$ cat config.mk
export PLATFORM = ihp-sg13g2
export DESIGN_NAME = fp_arbiter_cell
export DESIGN_NICKNAME = d
export VERILOG_FILES = /design/src/rtl/fp_arbiter_cell.sv
export SDC_FILE = /design/constraint.sdc
export NUM_CORES = 1
export LEC_CHECK = 0
export ABC_AREA = 1
export BUFFER_PORTS_ARGS = -buffer_cell sg13g2_buf_4
export CAP_MARGIN = 5
export CORE_MARGIN = 24
export CORE_UTILIZATION = 40
export CTS_BUF_LIST = sg13g2_buf_8 sg13g2_buf_16
export DETAILED_ROUTE_END_ITERATION = 7
export REMOVE_ABC_BUFFERS = 1
export SLEW_MARGIN = 30
export SYNTH_ARGS = -nofsm -noshare
export SYNTH_HDL_FRONTEND = slang
export SYNTH_SLANG_ARGS = --single-unit
$ cat constraint.sdc
create_clock -name clk -period 4 [get_ports clk]
set_input_delay 0.4 -clock clk [delete_from_list [all_inputs] [get_ports clk]]
set_output_delay 0.4 -clock clk [all_outputs]
set_load 0.005 [all_outputs]
$ cat src/rtl/fp_arbiter_cell.sv
`default_nettype none
// ============================================================================
// Module   : fp_arbiter_cell
// Purpose  : One bit-slice of a ripple fixed-priority arbiter. The priority
//            carry enters on Cin from the next higher-priority cell and
//            leaves on Cout toward the next lower-priority cell. The first
//            requesting cell that sees the carry takes the grant and kills
//            the carry below it. A registered grant copy and a saturating
//            grant-cycle counter feed the statistics path.
// Ports    : Cout       - out, carry to next lower-priority cell
//            Grant      - out, combinational grant (r & Cin)
//            r          - in,  request from this cell's requester
//            Cin        - in,  carry from next higher-priority cell
//            clk        - in,  system clock (registered outputs only)
//            reset      - in,  asynchronous active-high reset
//            GrantQ     - out, Grant registered on rising clk
//            GrantCount - out, saturating count of edges with Grant = 1
// Revision : 1.0 - initial release
// ============================================================================
module fp_arbiter_cell #(
  parameter int COUNT_W = 16
) (
  output logic               Cout,
  output logic               Grant,
  input  logic               r,
  input  logic               Cin,
  input  logic               clk,
  input  logic               reset,
  output logic               GrantQ,
  output logic [COUNT_W-1:0] GrantCount
);

  localparam logic [COUNT_W-1:0] COUNT_MAX = {COUNT_W{1'b1}};
  localparam logic [COUNT_W-1:0] COUNT_ONE = {{(COUNT_W-1){1'b0}}, 1'b1};

  logic               grant_q;
  logic               grant_d;
  logic [COUNT_W-1:0] count_q;
  logic [COUNT_W-1:0] count_d;

  // Pure carry logic: no masking, so an X on r or Cin reaches the outputs.
  assign Grant = r & Cin;
  assign Cout  = ~r & Cin;

  always_comb begin
    grant_d = Grant;
    count_d = count_q;
    // Counter holds once saturated instead of wrapping to zero.
    if (Grant && (count_q != COUNT_MAX)) begin
      count_d = count_q + COUNT_ONE;
    end
  end

  always_ff @(posedge clk or posedge reset) begin
    if (reset) begin
      grant_q <= 1'b0;
      count_q <= '0;
    end else begin
      grant_q <= grant_d;
      count_q <= count_d;
    end
  end

  assign GrantQ     = grant_q;
  assign GrantCount = count_q;

endmodule
`default_nettype wire

==> results of run 1 <==
[stage by stage]
| stage | cell area [sq um] | cells | hold WS, ps | utilization (%) |
|---|---|---|---|---|
| 2_1_floorplan | 1610 | 109 | 283 | - |
| 3_3_place_gp | 1980 | 138 | 292 | 51.2 |
| 3_5_place_dp | 1980 | 138 | 297 | 51.2 |
| 4_1_cts | 2110 | 146 | 304 | 54.7 |
| 5_1_grt | 2110 | 146 | 319 | 54.7 |
| 6_report | 2110 | 146 | 301 | 54.7 |
[synth_stat cells (3+ instances only)]
master	instances
nand2_1	36
dfrbpq_1	17
nand3_1	16
inv_1	11
nor2_1	6
nor2b_1	3
nor3_2	3
xor2_1	3
[layout make-up]
cell class | count | area, sq um
clock inverters | 3 | 16.3
clock buffers | 5 | 118
repair buffers | 29 | 370
fillers | 227 | 1750
multi-input cells | 81 | 715
flip-flops and latches | 17 | 833
inverters | 11 | 59.9
[layer usage]
layer   track usage [%]  part of all wire (%)
Metal3             5.19                    40
Metal5                0                     0
Metal2             10.1                    59
Metal4                0                   1.1
[logic make-up after synthesis]
group / Yosys count / synth area share [%]
XOR/XNOR: 5 / 4.43
flip-flops: 17 / 50.8
AO/OA/AOI/OAI: 4 / 2.21
AND/OR/NAND/NOR: 72 / 37.0
buffers and inverters: 14 / 5.54
[registers in the layout, indices dropped and copies added, names as in the netlist]
signal and count:
GrantCount 16, GrantQ 1
[worst min-delay path by stage]
stage / from / to / slack, ps / cells after the start
3_3_place_gp: GrantCount[3]$_DFFE_PP0P_ / GrantCount[3]$_DFFE_PP0P_ / 290 / 2
2_1_floorplan: GrantCount[2]$_DFFE_PP0P_ / GrantCount[2]$_DFFE_PP0P_ / 280 / 2
4_1_cts: GrantCount[8]$_DFFE_PP0P_ / GrantCount[8]$_DFFE_PP0P_ / 300 / 2
5_1_grt: GrantCount[2]$_DFFE_PP0P_ / GrantCount[2]$_DFFE_PP0P_ / 320 / 2
3_5_place_dp: GrantCount[8]$_DFFE_PP0P_ / GrantCount[8]$_DFFE_PP0P_ / 300 / 2
6_report: GrantCount[8]$_DFFE_PP0P_ / GrantCount[8]$_DFFE_PP0P_ / 300 / 2
[power groups by stage]
stage / sequential [mW] / clock, mW / combinational (mW)
3_3_place_gp: 0.271 / 0 / 0.0606
5_1_grt: 0.272 / 0.152 / 0.0684
3_5_place_dp: 0.271 / 0 / 0.0612
2_1_floorplan: 0.269 / 0 / 0.0270
6_report: 0.269 / 0.141 / 0.0600
4_1_cts: 0.269 / 0.144 / 0.0621
[critical path: stages, from the launching register on]
cell and delay [ps]:
dfrbpq_1 230, nand2_2 90, nor3_2 100, nand4_1 190
nor3_2 200, nand4_1 230, nor3_2 140, nand3_1 140
buf_1 160, buf_1 160, nand2_1 50, nand2_1 50
nand2_1 30
==> flow_metrics.env, run 1 <==
export IMPL_drive_gt1_share_pct=21.9
export IMPL_antenna_found_initial=0
export IMPL_die_area_sq_um=12500
export IMPL_layout_common_cells="36 x nand2_1, 22 x buf_4, 17 x dfrbpq_1"
export IMPL_antenna_cells=0
export IMPL_ff2ff_setup_slack_ps=2110
export IMPL_combPwrFrac_pct=12.8
export IMPL_reg2reg_to="GrantCount[4]$_DFFE_PP0P_"
export IMPL_cp_endpoint="GrantCount[4]$_DFFE_PP0P_"
export IMPL_setup_viol=0
export IMPL_irDropWorstVdd_uv=4130
export IMPL_taps=0
export IMPL_drv_slew=0
export IMPL_dpl_hpwl_mm=2.48
export IMPL_drt_iter0_drc=97
export IMPL_fin_crit_sh_pct=47.2
export IMPL_ys_top_cells_by_area="dfrbpq_1 51%, nand2_1 16%, nand3_1 8.9%"
export IMPL_cts_root_buf="buf_8"
export IMPL_hold_violations=0
export IMPL_postCtsHoldBufs=0
export IMPL_synth_avg_cell_area_sq_um=14.6
export IMPL_wl_mm=3.03
export IMPL_cts_max_level=2
export IMPL_synthFlopType="dfrbpq_1"
export IMPL_core_area_sq_um=3860
export IMPL_ant_nets=0
export IMPL_grt_first_pass_wirelength_mm=5.03
export IMPL_worstSetupStartpointType="flip-flop"
export IMPL_fin_crit_ps=1890
export IMPL_synth_cell_type_count=19
export IMPL_die_height_microns=112
export IMPL_clock_skew_ps=2.18
export IMPL_final_net_count=149
export IMPL_synth_top_cell_by_area="dfrbpq_1"
export IMPL_vias=794
export IMPL_drv_fanout=0
export IMPL_cts_sinks=17
export IMPL_rsz0062_at_grt="no"
export IMPL_r2r_start="GrantCount[0]$_DFFE_PP0P_"
export IMPL_power_frac_seq_pct=57.3
export IMPL_power_leakage_nw=121
export IMPL_crit_type="reg -> reg"
export IMPL_fin_ws_ps=2110
export IMPL_drc=0
export IMPL_place_congestion=0.481
export IMPL_syn_instance_count=112
export IMPL_pwr_share_clk_pct=30.0
export IMPL_wl_metal4_microns=33
export IMPL_status="completed"
export IMPL_post_drt_wl_per_cell_microns=20.8
export IMPL_first_global_vias=811
export IMPL_die_w_microns=112
export IMPL_synth_top_area_share_pct=50.8
export IMPL_intPower_uw=384
export IMPL_grtUsageTotal_pct=3.68
export IMPL_crit_start="GrantCount[0]$_DFFE_PP0P_"
export IMPL_drv_cap=0
export IMPL_crit_arrival_ps=1910
export IMPL_clock_path_buffers=2
export IMPL_grt_overflow_total=0
export IMPL_ys_seq_area_share_pct=50.8
export IMPL_p_sw_share_pct=18.2
export IMPL_setup_tns_ps=0
export IMPL_crit_required_ps=4020
export IMPL_fmax_ghz=0.530
export IMPL_syn_cell_area_sq_um=1640
export IMPL_route_metal3_wl_mm=1.22
export IMPL_wl_metal2_mm=1.78
export IMPL_cp_max_fo=8
export IMPL_cts_buffers=5
export IMPL_pin_count=23
export IMPL_cts_resized_gates=0
export IMPL_switchingPower_uw=85.5
export IMPL_power_total_uw=470
export IMPL_first_pass_iters=4
export IMPL_std_cell_rows=16
export IMPL_avgViaCountPerCell=5.44
export IMPL_initial_utilization_pct=42.4
export IMPL_tightest_slew_ps=220
export IMPL_reg2regPathDepth=12
export IMPL_critPathCaptureType="flip-flop"
export IMPL_grt_max_degree=9
export IMPL_tritoncts="done"
export IMPL_clock_latency_ps=140
export IMPL_dp_slack_ps=2150
export IMPL_clk_transition_reported_paths_ps=30
export IMPL_ys_warn_count=1
export IMPL_ys_seq_elements=17
export IMPL_io_buffers=22
export IMPL_postCtsSetupBuffers=0
export IMPL_maxSlewHeadroom_pct=91.2
export IMPL_power_density_nw_per_um2=223
export IMPL_min_path_type="reg -> reg"
export IMPL_syn_to_final_growth_pct=28.9
export IMPL_mostFrequentLayoutCell="nand2_1"
No activity file was read; power rests on OpenSTA's default activity.
==> run 2, diff against run 1 <==
Settings changed: ABC_AREA 1 to 0, CORE_AREA set to 24 24 87 90, CORE_MARGIN 24 to unset, CORE_UTILIZATION 40 to unset, DIE_AREA set to 0 0 111 114.
Clock period 4 ns to 1.6 ns, I/O delays scaled along.
==> run 2 against run 1 <==
Effect of this change:
- wire length down 15%
- critical endpoint is now GrantCount[13]$_DFFE_PP0P_
- clock skew fell by 0.66 ps
- sequential power rose to 2.7 times the previous value
- fmax increased by 65%
- sequential share of layout area up 4.6 points
- utilization shrank 4.9 points
- final cell count fell by 28%
- via count fell by 22%
- sequential cell count unchanged
==> flow_metrics.env, run 2 <==
export IMPL_fin_crit_ps=1140
export IMPL_dp_cells=97
export IMPL_cts_max_level=2
export IMPL_syn_instance_count=73
export IMPL_tightest_slew_ps=241
export IMPL_syn_cell_area_sq_um=1420
export IMPL_wl_metal4_microns=0
export IMPL_synth_most_common_cell="dfrbpq_1"
export IMPL_crit_start="GrantCount[5]$_DFFE_PP0P_"
export IMPL_die_w_microns=111
export IMPL_netlist_top_cells_count="17 x dfrbpq_1, 8 x nor2_1, 6 x and2_1, 6 x nand4_1, 5 x a21oi_1"
export IMPL_first_pass_iters=4
export IMPL_crit_required_ps=1610
export IMPL_drv_slew=0
export IMPL_die_area_sq_um=12700
export IMPL_final_net_count=108
export IMPL_r2r_start="GrantCount[5]$_DFFE_PP0P_"
export IMPL_grtUsageTotal_pct=3.13
export IMPL_first_global_vias=669
export IMPL_postCtsHoldBufs=0
export IMPL_synth_top_area_share_pct=58.5
export IMPL_ys_warn_count=1
export IMPL_ys_seq_elements=17
export IMPL_vias=616
export IMPL_dr_max_layer_used="Metal3"
export IMPL_ant_nets=0
export IMPL_cts_resized_gates=0
export IMPL_irDropWorstVdd_uv=4550
export IMPL_route_metal3_wl_mm=1.30
export IMPL_pin_count=23
export IMPL_hold_violations=0
export IMPL_worstSetupStartpointType="flip-flop"
export IMPL_setup_viol=0
export IMPL_setup_tns_ps=0
export IMPL_hp_start="r"
export IMPL_wl_metal2_mm=1.27
export IMPL_clock_skew_ps=1.52
export IMPL_crit_type="reg -> reg"
export IMPL_avgViaCountPerCell=5.87
export IMPL_antenna_found_initial=0
export IMPL_fillers=225
export IMPL_rsz0062_at_grt="no"
export IMPL_largest_register_ff_count=16
export IMPL_wl_mm=2.58
export IMPL_ff2ff_setup_slack_ps=460
export IMPL_clk_transition_reported_paths_ps=20
export IMPL_grt_overflow_total=0
export IMPL_fmax_ghz=0.876
export IMPL_synth_cell_type_count=22
export IMPL_clock_path_buffers=2
export IMPL_fin_crit_sh_pct=71.3
export IMPL_grt_first_pass_wirelength_mm=4.19
export IMPL_drt_iter0_drc=27
export IMPL_drv_cap=0
export IMPL_place_congestion=0.516
export IMPL_clock_latency_ps=140
export IMPL_mostFrequentLayoutCell="buf_4"
export IMPL_cts_root_buf="buf_8"
export IMPL_taps=0
export IMPL_ys_top_cells_by_area="dfrbpq_1 58%, nand4_1 4.6%, nor2_1 4.1%"
export IMPL_dpl_hpwl_mm=2.11
export IMPL_maxSlewHeadroom_pct=90.4
export IMPL_synth_avg_cell_area_sq_um=19.5
export IMPL_synthFlopType="dfrbpq_1"
export IMPL_min_path_type="in -> reg"
export IMPL_cts_buffers=5
export IMPL_grt_max_degree=9
export IMPL_final_cells=105
export IMPL_post_drt_wl_per_cell_microns=24.5
export IMPL_cts_sinks=17
export IMPL_drive_gt1_share_pct=27.6
export IMPL_core_area_sq_um=3800
export IMPL_power_leakage_nw=132
export IMPL_antenna_cells=0
export IMPL_drc=0
export IMPL_io_buffers=22
export IMPL_std_cell_rows=16
export IMPL_status="completed"
export IMPL_syn_to_final_growth_pct=32.9
export IMPL_cp_max_fo=4
export IMPL_synth_top_cell_by_area="dfrbpq_1"
export IMPL_critPathCaptureType="flip-flop"
export IMPL_postCtsSetupBuffers=0
export IMPL_die_height_microns=114
export IMPL_power_density_nw_per_um2=652
export IMPL_tritoncts="done"
export IMPL_ys_seq_area_share_pct=58.5
export IMPL_initial_utilization_pct=37.5
export IMPL_crit_arrival_ps=1150
export IMPL_layout_common_cells="22 x buf_4, 17 x dfrbpq_1, 8 x nor2_1"
export IMPL_drv_fanout=0
## run 2: cell count changes after synthesis, moves of 4 or more
cell	before	now
nand2_1	36	1
nand4_1	2	6
inv_1	11	2
nand3_1	16	3
and2_1	1	6
## run 2: cells by family after synthesis
family / after synthesis / share of synthesized area, %
flip-flops: 17 / 58.5
AND/OR/NAND/NOR: 40 / 28.3
buffers and inverters: 2 / 0.764
XOR/XNOR: 5 / 5.10
multiplexers: 2 / 2.68
AO/OA/AOI/OAI: 7 / 4.71
## run 2: cell type report
cell class                 instances  area, sq um  area share [%]
clock buffer                       5          118            6.23
clock inverter                     3         16.3           0.863
inverter                           2         10.9           0.575
multi-input combinational         54          581            30.7
sequential                        17          833            44.0
timing repair buffer              24          334            17.6
## run 2: final timing paths
| path | depth (start not counted) | endpoint |
|---|---|---|
| max in group asynchronous | 3 | GrantCount[14]$_DFFE_PP0P_ |
| min reg2reg | 1 | GrantCount[13]$_DFFE_PP0P_ |
| min | 2 | GrantQ$_DFF_PP0_ |
| max | 4 | GrantCount[13]$_DFFE_PP0P_ |
| min in group asynchronous | 2 | GrantQ$_DFF_PP0_ |
| max reg2reg | 4 | GrantCount[13]$_DFFE_PP0P_ |
## run 2: layer usage
layer	vias up	track usage [%]
Metal4	0	0
Metal1	337	-
Metal3	0	5.54
Metal2	279	7.17
Metal5	-	0
## run 2: through the flow
step                setup slack (ps)  area (sq um)  power [mW]  hold slack, ps  utilization, %
detailed placement               450          1760       0.892             287            46.2
global route                     349          1890        1.29             223            49.8
floorplan                        595          1420       0.771             272               -
CTS                              449          1890        1.25             215            49.8
global placement                 475          1760       0.888             285            46.2
finish                           459          1890        1.23             217            49.8
## run 2: worst max-delay path: stages (launching register included)
cell	delay, ps
dfrbpq_1	210
nand4_1	250
nor4_2	240
and4_1	210
xor2_1	100
## run 2: power by group
part / total [mW] / switching [mW] / internal [mW]
Sequential: 0.720 / 0.0504 / 0.670
Clock: 0.354 / 0.118 / 0.235
Combinational: 0.160 / 0.0563 / 0.104
